[config.mk]
export PLATFORM = asap7
export DESIGN_NAME = custom_axi_ip_engine
export DESIGN_NICKNAME = d
export VERILOG_FILES = /design/src/rtl/custom_axi_ip_pkg.sv /design/src/rtl/custom_axi_ip_rr_arb.sv /design/src/rtl/custom_axi_ip_engine.sv
export SDC_FILE = /design/constraint.sdc
export NUM_CORES = 1
export LEC_CHECK = 0
export ABC_AREA = 0
export BUFFER_PORTS_ARGS = -buffer_cell BUFx2_ASAP7_75t_R
export CELL_PAD_IN_SITES_DETAIL_PLACEMENT = 1
export CELL_PAD_IN_SITES_GLOBAL_PLACEMENT = 2
export CORE_UTILIZATION = 41
export CORNER = WC
export DETAILED_ROUTE_END_ITERATION = 8
export PLACE_DENSITY = 0.88
export SKIP_CTS_REPAIR_TIMING = 1
export SYNTH_ARGS = -nofsm -noshare
export SYNTH_HDL_FRONTEND = slang
export SYNTH_SLANG_ARGS = --single-unit
[constraint.sdc]
# times in ps, capacitances in fF
create_clock -name clk_i -period 1760 [get_ports clk_i]
set_input_delay 352 -clock clk_i [delete_from_list [all_inputs] [get_ports clk_i]]
set_output_delay 352 -clock clk_i [all_outputs]
set_load 1 [all_outputs]
[src/rtl/custom_axi_ip_pkg.sv]
// Shared types for the multi-channel register-to-hardware processing engine.
package custom_axi_ip_pkg;

    typedef enum logic [1:0] {
        IDLE  = 2'b00,
        BUSY  = 2'b01,
        DONE  = 2'b10,
        ERROR = 2'b11
    } status_e;

    typedef enum logic [1:0] {
        OP_ADD  = 2'b00,
        OP_SUB  = 2'b01,
        OP_XOR  = 2'b10,
        OP_RSVD = 2'b11
    } op_e;

    // Channel index width, never narrower than one bit.
    function automatic int ch_width(input int n);
        return (n > 1) ? $clog2(n) : 1;
    endfunction

endpackage

[src/rtl/custom_axi_ip_rr_arb.sv]
// Round-robin arbiter: picks the first requesting channel after the previous winner.
module custom_axi_ip_rr_arb
    import custom_axi_ip_pkg::*;
#(
    parameter int NUM_CH = 4,
    parameter int CH_W   = ch_width(NUM_CH)
) (
    input  logic              clk_i,
    input  logic              rst_i,
    input  logic [NUM_CH-1:0] req_i,
    input  logic              advance_i,
    output logic [CH_W-1:0]   gnt_idx_o,
    output logic              gnt_valid_o
);

    logic [CH_W-1:0] r_last;
    logic [CH_W-1:0] w_cand;
    logic            w_found;

    // rotating-priority scan starting one past the last winner
    always_comb begin
        gnt_idx_o = {CH_W{1'b0}};
        w_found   = 1'b0;
        w_cand    = {CH_W{1'b0}};
        for (int i = 1; i <= NUM_CH; i++) begin
            w_cand = CH_W'((int'(r_last) + i) % NUM_CH);
            if (!w_found && req_i[w_cand]) begin
                gnt_idx_o = w_cand;
                w_found   = 1'b1;
            end else begin
                w_found = w_found;
            end
        end
        gnt_valid_o = w_found;
    end

    // remember the most recent winner
    always_ff @(posedge clk_i) begin
        if (rst_i) begin
            r_last <= {CH_W{1'b0}};
        end else if (advance_i) begin
            r_last <= gnt_idx_o;
        end else begin
            r_last <= r_last;
        end
    end

endmodule

[src/rtl/custom_axi_ip_engine.sv]
// Multi-channel processing engine: queues one request per channel and serves them
// round-robin through a shared IDLE/BUSY/DONE/ERROR job FSM.
module custom_axi_ip_engine
    import custom_axi_ip_pkg::*;
#(
    parameter int DATA_WIDTH = 32,
    parameter int NUM_CH     = 4,
    parameter int ITER_W     = 4
) (
    input  logic                         clk_i,
    input  logic                         rst_i,
    input  logic [NUM_CH*DATA_WIDTH-1:0] ipreg_data_i,
    input  logic [NUM_CH-1:0]            enable_i,
    input  logic [1:0]                   op_i,
    input  logic [DATA_WIDTH-1:0]        operand_i,
    input  logic [ITER_W-1:0]            iter_i,
    input  logic                         clear_i,
    output logic [DATA_WIDTH-1:0]        ipreg_data_o,
    output logic [ch_width(NUM_CH)-1:0]  ch_o,
    output logic                         wen_o,
    output logic                         ovf_o,
    output status_e                      status_o,
    output logic [NUM_CH-1:0]            pending_o,
    output logic [NUM_CH-1:0]            overrun_o
);

    localparam int CH_W = ch_width(NUM_CH);

    status_e               r_state;
    op_e                   r_op;
    logic [DATA_WIDTH-1:0] r_acc;
    logic [DATA_WIDTH-1:0] r_operand;
    logic [ITER_W-1:0]     r_cnt;
    logic                  r_ovf;
    logic [NUM_CH-1:0]     r_pending;
    logic [NUM_CH-1:0]     r_overrun;
    logic [DATA_WIDTH-1:0] r_data [NUM_CH];
    logic [CH_W-1:0]       r_ch;
    logic                  r_wen;
    logic                  r_ovf_o;
    logic [DATA_WIDTH-1:0] r_dout;

    logic [CH_W-1:0]       w_gnt_idx;
    logic                  w_gnt_valid;
    logic                  w_grant;
    logic [NUM_CH-1:0]     w_gnt_vec;
    logic [NUM_CH-1:0]     w_drop;
    logic [DATA_WIDTH:0]   w_alu;

    // Result carries the ADD carry-out / SUB borrow in its top bit.
    function automatic logic [DATA_WIDTH:0] alu_f(input op_e op,
                                                  input logic [DATA_WIDTH-1:0] a,
                                                  input logic [DATA_WIDTH-1:0] b);
        case (op)
            OP_ADD:  alu_f = {1'b0, a} + {1'b0, b};
            OP_SUB:  alu_f = {1'b0, a} - {1'b0, b};
            OP_XOR:  alu_f = {1'b0, a ^ b};
            default: alu_f = {1'b0, a};
        endcase
    endfunction

    custom_axi_ip_rr_arb #(
        .NUM_CH (NUM_CH),
        .CH_W   (CH_W)
    ) u_arb (
        .clk_i       (clk_i),
        .rst_i       (rst_i),
        .req_i       (r_pending),
        .advance_i   (w_grant),
        .gnt_idx_o   (w_gnt_idx),
        .gnt_valid_o (w_gnt_valid)
    );

    // grant decode and request-drop detection
    always_comb begin
        w_grant              = (r_state == IDLE) && w_gnt_valid;
        w_gnt_vec            = {NUM_CH{1'b0}};
        w_gnt_vec[w_gnt_idx] = w_grant;
        w_drop               = enable_i & r_pending & ~w_gnt_vec;
        w_alu                = alu_f(r_op, r_acc, r_operand);
    end

    // request queue: a new request beats a same-edge grant, a repeat is dropped
    always_ff @(posedge clk_i) begin
        if (rst_i) begin
            r_pending <= {NUM_CH{1'b0}};
            r_overrun <= {NUM_CH{1'b0}};
            for (int c = 0; c < NUM_CH; c++) begin
                r_data[c] <= {DATA_WIDTH{1'b0}};
            end
        end else begin
            r_pending <= (r_pending & ~w_gnt_vec) | enable_i;
            r_overrun <= (clear_i ? {NUM_CH{1'b0}} : r_overrun) | w_drop;
            for (int c = 0; c < NUM_CH; c++) begin
                if (enable_i[c] && !w_drop[c]) begin
                    r_data[c] <= ipreg_data_i[c*DATA_WIDTH +: DATA_WIDTH];
                end else begin
                    r_data[c] <= r_data[c];
                end
            end
        end
    end

    // job FSM with accumulator/counter datapath and registered result outputs
    always_ff @(posedge clk_i) begin
        if (rst_i) begin
            r_state   <= IDLE;
            r_op      <= OP_ADD;
            r_acc     <= {DATA_WIDTH{1'b0}};
            r_operand <= {DATA_WIDTH{1'b0}};
            r_cnt     <= {ITER_W{1'b0}};
            r_ovf     <= 1'b0;
            r_ch      <= {CH_W{1'b0}};
            r_wen     <= 1'b0;
            r_ovf_o   <= 1'b0;
            r_dout    <= {DATA_WIDTH{1'b0}};
        end else begin
            r_wen <= 1'b0;
            case (r_state)
                IDLE: begin
                    if (w_gnt_valid) begin
                        r_acc     <= r_data[w_gnt_idx];
                        r_op      <= op_e'(op_i);
                        r_operand <= operand_i;
                        r_cnt     <= iter_i;
                        r_ovf     <= 1'b0;
                        r_ch      <= w_gnt_idx;
                        if (op_e'(op_i) == OP_RSVD) begin
                            r_state <= ERROR;
                        end else if (iter_i == {ITER_W{1'b0}}) begin
                            r_state <= DONE;
                        end else begin
                            r_state <= BUSY;
                        end
                    end else begin
                        r_state <= IDLE;
                    end
                end
                BUSY: begin
                    r_acc <= w_alu[DATA_WIDTH-1:0];
                    r_ovf <= r_ovf | w_alu[DATA_WIDTH];
                    r_cnt <= r_cnt - ITER_W'(1);
                    if (r_cnt == ITER_W'(1)) begin
                        r_state <= DONE;
                    end else begin
                        r_state <= BUSY;
                    end
                end
                DONE: begin
                    r_wen   <= 1'b1;
                    r_dout  <= r_acc;
                    r_ovf_o <= r_ovf;
                    r_state <= IDLE;
                end
                ERROR: begin
                    if (clear_i) begin
                        r_state <= IDLE;
                    end else begin
                        r_state <= ERROR;
                    end
                end
                default: r_state <= IDLE;
            endcase
        end
    end

    assign ipreg_data_o = r_dout;
    assign ch_o         = r_ch;
    assign wen_o        = r_wen;
    assign ovf_o        = r_ovf_o;
    assign status_o     = r_state;
    assign pending_o    = r_pending;
    assign overrun_o    = r_overrun;

endmodule

==> results of run 1 <==
-- layer usage --
metal / part of all wire / routed length [um] / GRT usage / vias to the layer above
M2: 0.43 / 2620 / 0.286 / 9486
M3: 0.44 / 2720 / 0.209 / 1036
M6: 0 / 0 / 0 / 0
M5: 0.021 / 127 / 0.0173 / 0
M1: - / - / - / 6290
M4: 0.11 / 664 / 0.0311 / 148
M7: 0 / 0 / 0 / -
-- cell type report --
| class | count | area, um^2 |
|---|---|---|
| fillers | 3445 | 304 |
| multi-input cells | 1115 | 125 |
| flip-flops and latches | 245 | 71.5 |
| repair buffers | 241 | 17.7 |
| inverters | 242 | 10.6 |
| clock buffers | 23 | 5.80 |
| well taps | 172 | 5.02 |
| clock inverters | 3 | 0.569 |
-- through the flow --
step,setup slack (ps),hold WS (ps),std cells,power [mW]
after floorplan,891,95.5,1807,0.419
after global placement,846,97.6,2015,0.447
after detailed placement,830,97.4,2015,0.450
after CTS,824,98.9,2041,0.551
after global routing,793,102,2041,0.569
final,813,98.1,2041,0.552
-- cell usage in the layout (no fill, tap or decap), types with 3 or more instances in the layout --
master	count
AND2x2_ASAP7_75t_R	72
AND3x1_ASAP7_75t_R	47
AND4x1_ASAP7_75t_R	41
AND5x1_ASAP7_75t_R	3
AO21x1_ASAP7_75t_R	65
AO221x1_ASAP7_75t_R	24
AO22x1_ASAP7_75t_R	133
AO32x1_ASAP7_75t_R	27
AOI211x1_ASAP7_75t_R	8
AOI21x1_ASAP7_75t_R	30
AOI22x1_ASAP7_75t_R	4
BUFx16f_ASAP7_75t_R	14
BUFx2_ASAP7_75t_R	239
BUFx3_ASAP7_75t_R	3
BUFx8_ASAP7_75t_R	3
DFFHQNx1_ASAP7_75t_R	244
INVx1_ASAP7_75t_R	240
MAJx2_ASAP7_75t_R	20
NAND2x1_ASAP7_75t_R	134
NOR2x1_ASAP7_75t_R	32
OA211x2_ASAP7_75t_R	143
OA21x2_ASAP7_75t_R	53
OA22x2_ASAP7_75t_R	4
OA31x2_ASAP7_75t_R	6
OAI21x1_ASAP7_75t_R	15
OAI22x1_ASAP7_75t_R	6
OR2x2_ASAP7_75t_R	31
OR3x1_ASAP7_75t_R	80
OR4x1_ASAP7_75t_R	11
XNOR2x1_ASAP7_75t_R	6
XNOR2x2_ASAP7_75t_R	55
XOR2x2_ASAP7_75t_R	50
-- path summary, 6_finish.rpt --
check          startpoint      endpoint  slack (ps)  cells after the start
max reg2reg       r_op[0]     r_acc[24]         813                     13
min reg2reg  r_data[1][3]  r_data[1][3]          98                      2
max               r_op[0]     r_acc[24]         813                     13
min          r_data[1][3]  r_data[1][3]          98                      2
-- critical path, delay by kind of cell (launching register included) --
kind / cells / cell delay (ps)
simple gates: 2 / 91
xor+xnor: 1 / 49
flops: 1 / 116
fa+ha+maj: 1 / 55
compound gates: 7 / 445
buf+inv: 2 / 158
-- sequential cells by signal, indices dropped and copies added, names as in the netlist --
register / flops
ch_o: 1
r_op: 2
pending_o: 4
wen_o: 1
status_o: 2
r_acc: 32
overrun_o: 4
r_ovf: 1
u_arb.r_last: 1
r_cnt: 4
r_data: 128
ovf_o: 1
ipreg_data_o: 32
r_operand: 32
-- cell families (layout without fill, tap and decap cells) --
group / after synthesis / in the layout / synth area share
AO/OA/AOI/OAI: 528 / 528 / 0.286
XOR/XNOR: 111 / 111 / 0.0802
adder cells (fa/ha/maj): 21 / 21 / 0.0127
buffers and inverters: 447 / 509 / 0.118
flip-flops: 245 / 245 / 0.320
AND/OR/NAND/NOR: 455 / 455 / 0.183
-- Yosys cell counts, drive strengths merged (27+ instances only) --
cell	number	area, um^2
OR2	31	2.71
BUF	205	15.6
XOR2	50	8.02
AOI21	30	3.50
OA211	143	16.7
NAND2	134	11.7
AO32	27	3.15
AND3	47	4.11
NOR2	32	2.80
AO21	67	5.88
DFFHQN	245	71.4
AO22	133	17.5
INV	242	10.6
OR3	80	7.00
XNOR2	61	9.87
AND4	43	4.42
AND2	72	6.30
OA21	53	5.41
-- power breakdown --
part / internal (mW) / switching, mW / total (mW)
sequential: 0.156 / 0.0205 / 0.178
combinational: 0.138 / 0.132 / 0.272
clock: 0.0543 / 0.0478 / 0.102
==> impl_metrics.toml, run 1 <==
[synthesis]
ys_ff_latch = 245
syn_avg_cell_area_um2 = 0.123
async_reset_ff_frac = 0
ys.flop_type = "DFFHQNx1_ASAP7_75t_R"
yosys_warnings = 1
synth.lib_cells_used.distinct = 40
synth_area_um2 = 223
post_synth_inst_count = 1807
synth_fp_nets = 1981
ys_seq_area_frac = 0.320

[floorplanning]
die_w_um = 25.3
core_area_um2 = 540
floorplan.io_pins = 219
die-height_um = 25.3
core.rowCount = 86
initial_utilization = 0.413
dieArea_um2 = 641

[sta]
finalHoldViolations = 0
share_of_the_clock_period_used_by_the_worst_path_after_layout = 0.538
timing.setup.tns_ps = 0
worst_pin_slew_ps = 266
setup_repair_after_global_routing_missed_its_margin = "no"
setup_viol = 0
layout_min_cycle_time_ps = 947
drv_slew = 0
fmax_mhz = 1060
slew-limit-headroom = 0.169
fin_worst_skew_ps = 11.2

[global_route]
groute.usage.overall = 0.111
grt_overflow_total = 0
grt_pass1_vias = 15400
grt_start_max_net_pins = 68
grt_pass1_wl_mm = 9.02

[place]
dpl-instance-area_um2 = 230
io_buffers = 218
place.gp.congestion = 0.601
hpwl_after_dpl_mm = 4.56

[routing]
detail_route.wl_per_cell_um = 3.01
detailedRoute.firstIterationViolations = 507
routed-via-count = 17000
drc_errors_left = 0
drt_pre_antenna_iters = 4
postRouteWirelength_mm = 6.14
via_per_inst = 8.31
ant_nets = 0

[clock_network]
cts_num_sinks = 245
tritoncts.num_buffers = 16
clockBufferDepth = 3
clock-root-buffer = "BUFx8_ASAP7_75t_R"
cts_tree = "built"
clkSlewWorstSetupHoldPaths_ps = 23
worst_skew_pair.late_latency_ps = 125
htree_levels = 1

[cells_and_area]
number_of_nets_in_the_layout = 2035
n_antenna_cell = 0
drive_gt1_frac = 0.382
design_area_um2 = 237
final_util = 0.438
area.growth.synth_to_final_pct = 6.04

[setup_path]
crit_arrival_ps = 1042
worst_path_most_repeated_cell = "OA21x2_ASAP7_75t_R"
timing.critical_path.from_type = "register"
crit_slowest_cell = "AO32x1_ASAP7_75t_R"
path_max_fanout = 20
required_ps = 1854
path_class = "reg -> reg"
crit_chain = "INVx2 -> BUFx2 -> AO32x1 -> AOI21x1 -> MAJx2 -> OA221x2 -> OR3x1 -> OA211x2 -> OA21x2 -> OA21x2 -> XNOR2x2 -> AO221x1 -> AND4x1"
end_kind = "register"
worst_path_largest_cell_delay_ps = 152

[pwr]
cellLeakagePower_nw = 2660
powerDensity_nw_per_um2 = 2330
vdd_ir_drop_max_uv = 660

[status]
run_status = "complete, no violations"

[worst_hold_path]
worstHoldPathType = "reg -> reg"

[job]
max_cap_viols = 0
Note: power is estimated with default switching activity, not from simulation.
==> run 2, diff against run 1 <==
ABC_AREA = 1   (was 0)
CORE_UTILIZATION = 34   (was 41)
PLACE_DENSITY = 0.8   (was 0.88)
clock period = 760 ps   (was 1760 ps; I/O delays follow)
==> run 2 against run 1 <==
Compared with the run above: final area increased by 14%; register-to-register slack got worse by 790 ps; first-iteration DRC count fell by 30%; critical endpoint is now r_acc[19]; highest routed layer unchanged.
==> impl_metrics.toml, run 2 <==
[status]
run_status = "complete, no violations"

[routing]
routed-via-count = 18700
drc_errors_left = 0
drt_pre_antenna_iters = 4
highest-signal-layer = "M5"
detail_route.wl_per_cell_um = 2.69
routed-wl-m3_mm = 3.36
m4WireLength_um = 539
via_per_inst = 7.28
detail_route.wirelength.m2_mm = 2.87
detailedRoute.firstIterationViolations = 357
ant_nets = 0
postRouteWirelength_mm = 6.92

[setup_path]
timing.critical_path.from_type = "register"
r2r-end = "r_acc[19]"
r2r-start = "r_operand[2]"
worst_path_largest_cell_delay_ps = 99
crit_arrival_ps = 833
worstPathBufferInverterCount = 2
crit_slowest_cell = "DFFHQNx1_ASAP7_75t_R"
end_kind = "register"
worst_path_most_repeated_cell = "NOR2x1_ASAP7_75t_R"
required_ps = 854
r2r.worst_path.cells = 18
r2r_slack_ps = 21
family_with_the_most_delay_on_the_worst_path = "simple AND/OR/NAND/NOR gates"
crit_start = "r_operand[2]"
worst_setup_endpoint = "r_acc[19]"
crit_chain = "NAND2x1 -> NOR2x2 -> NAND2x2 -> BUFx2 -> OAI21x1 -> INVx2 -> NAND2x1 -> AOI21x1 -> NOR2x1 -> NOR2x1 -> NAND2x1 -> OA21x2 -> NOR2x1 -> NOR2x1 -> XOR2x2 -> AOI21x1 -> AO21x1 -> AOI21x1"
path_max_fanout = 5
stages_on_worst_setup_path = 18
path_class = "reg -> reg"

[pwr]
vdd_ir_drop_max_uv = 3010
powerDensity_nw_per_um2 = 8320
report.power.total_mw = 2.25
cellLeakagePower_nw = 3080

[place]
preCtsSetupSlack_ps = 11.9
hpwl_after_dpl_mm = 5.35
place.gp.congestion = 0.595
io_buffers = 218

[floorplanning]
core.rowCount = 98
core_area_um2 = 704
dieArea_um2 = 821
initial_utilization = 0.343
die-height_um = 28.7
die_w_um = 28.7
floorplan.io_pins = 219

[synthesis]
synth.lib_cells_used.distinct = 42
async_reset_ff_frac = 0
post_synth_inst_count = 2120
synthMostInstantiatedCell = "INVx1_ASAP7_75t_R"
netlist_top_cells_area = "DFFHQNx1_ASAP7_75t_R, NAND2x1_ASAP7_75t_R, AO22x1_ASAP7_75t_R"
ys.flop_type = "DFFHQNx1_ASAP7_75t_R"
ys_ff_latch = 245
yosysTopAreaCellShare = 0.296
synth_top_cells_by_count = "INVx1_ASAP7_75t_R, DFFHQNx1_ASAP7_75t_R, NAND2x1_ASAP7_75t_R"
synth_fp_nets = 2294
syn_avg_cell_area_um2 = 0.114
synth_area_um2 = 242
yosys_warnings = 1
synthDominantAreaCellType = "DFFHQNx1_ASAP7_75t_R"
ys_seq_area_frac = 0.296

[sta]
slew-limit-headroom = 0.205
share_of_the_clock_period_used_by_the_worst_path_after_layout = 0.972
setup_viol = 0
setup_repair_after_global_routing_missed_its_margin = "yes"
setup_ws_ps = 21.3
drv_slew = 0
fin_worst_skew_ps = 11.4
layout_min_cycle_time_ps = 739
finalHoldViolations = 0
worst_pin_slew_ps = 254
fmax_mhz = 1350

[cells_and_area]
n_antenna_cell = 0
drive_gt1_frac = 0.284
filler_cells = 4497
top_register = "r_data"
largest_reg_flops = 128
multiInputGateArea_um2 = 143
area.growth.synth_to_final_pct = 11.9
top_library_cells_by_usage_in_the_layout_fill_and_taps_aside = "INVx1_ASAP7_75t_R, BUFx2_ASAP7_75t_R, DFFHQNx1_ASAP7_75t_R"
most_frequent_standard_cell_in_the_layout_excluding_fill_and_tap_cells = "INVx1_ASAP7_75t_R"
final-seq-area_um2 = 71.5
number_of_nets_in_the_layout = 2490

[global_route]
grt_pass1_vias = 17900
groute.usage.overall = 0.0982
grt_start_max_net_pins = 55
grt_pass1_wl_mm = 10.2
grt_overflow_total = 0

[clock_network]
clockBufferDepth = 3
cts_num_sinks = 245
tritoncts.num_buffers = 17
cts_tree = "built"
htree_levels = 1
clkSlewWorstSetupHoldPaths_ps = 26
worst_skew_pair.late_latency_ps = 125
clock-root-buffer = "BUFx8_ASAP7_75t_R"

[worst_hold_path]
worstHoldPathType = "in -> reg"
min_path_cells = 2

[job]
max_cap_viols = 0
-- run 2: cell count changes after synthesis, moves of 40 or more --
cell	previous run	this run
AND4x1_ASAP7_75t_R	41	1
AO21x1_ASAP7_75t_R	66	173
AOI21x1_ASAP7_75t_R	30	134
BUFx2_ASAP7_75t_R	186	133
INVx1_ASAP7_75t_R	241	354
NAND2x1_ASAP7_75t_R	134	237
NOR2x1_ASAP7_75t_R	32	186
OA211x2_ASAP7_75t_R	143	45
OA21x2_ASAP7_75t_R	53	110
OAI21x1_ASAP7_75t_R	15	118
OR3x1_ASAP7_75t_R	80	14
XNOR2x2_ASAP7_75t_R	55	6
-- run 2: worst min path at each step --
stage	endpoint	start	slack, ps
2_1_floorplan	r_ovf	r_ovf	81
3_3_place_gp	r_ovf	r_ovf	89
3_5_place_dp	r_ovf	r_ovf	89
4_1_cts	r_data[0][24]	ipreg_data_i[24]	51
5_1_grt	r_data[3][8]	ipreg_data_i[104]	49
6_report	r_data[3][6]	ipreg_data_i[102]	55
-- run 2: per-layer routing --
metal / vias to the layer above / global-route usage
M1: 7276 / -
M2: 10400 / 0.234
M3: 883 / 0.203
M4: 145 / 0.0229
M5: 0 / 0.0152
M6: 0 / 0
M7: - / 0
-- run 2: where the power goes --
part	switching, mW	internal, mW	total [mW]
registers	0.0724	0.423	0.496
clock network	0.120	0.140	0.261
logic	0.896	0.594	1.49
total	1.09	1.16	2.25
-- run 2: worst reg2reg max path, stage by stage, from the launching register on --
cell and delay (ps):
DFFHQNx1_ASAP7_75t_R 99, NAND2x1_ASAP7_75t_R 43, NOR2x2_ASAP7_75t_R 46, NAND2x2_ASAP7_75t_R 35, BUFx2_ASAP7_75t_R 44, OAI21x1_ASAP7_75t_R 31, INVx2_ASAP7_75t_R 24, NAND2x1_ASAP7_75t_R 23
AOI21x1_ASAP7_75t_R 23, NOR2x1_ASAP7_75t_R 38, NOR2x1_ASAP7_75t_R 42, NAND2x1_ASAP7_75t_R 31, OA21x2_ASAP7_75t_R 46, NOR2x1_ASAP7_75t_R 19, NOR2x1_ASAP7_75t_R 27, XOR2x2_ASAP7_75t_R 56
AOI21x1_ASAP7_75t_R 16, AO21x1_ASAP7_75t_R 44, AOI21x1_ASAP7_75t_R 20
-- run 2: cell families (layout without fill, tap and decap cells) --
logic type	after synthesis	after routing	synth area share
buffers and inverters	509	715	0.114
AO/OA/AOI/OAI	726	726	0.332
AND/OR/NAND/NOR	608	608	0.238
adder cells (fa/ha/maj)	4	4	0.00247
XOR/XNOR	28	28	0.0186
flip-flops	245	245	0.296
-- run 2: area by class of cell --
| type | count | area share |
|---|---|---|
| tap | 246 | 0.0265 |
| clock buffer | 21 | 0.0228 |
| timing repair buffer | 327 | 0.0918 |
| clock inverter | 8 | 0.00523 |
| sequential | 245 | 0.264 |
| multi-input combinational | 1366 | 0.530 |
| inverter | 359 | 0.0591 |
-- run 2: per-stage QoR --
stage               area (um^2)  cells  hold WS (ps)  utilization  setup TNS (ps)
floorplan                   242   2120          80.9            -               0
global placement            260   2515          89.4        0.369               0
detailed placement          260   2515          89.0        0.369               0
CTS                         267   2544          51.1        0.380               0
global route                270   2572          48.9        0.384           -3.63
finish                      270   2572          54.9        0.384               0
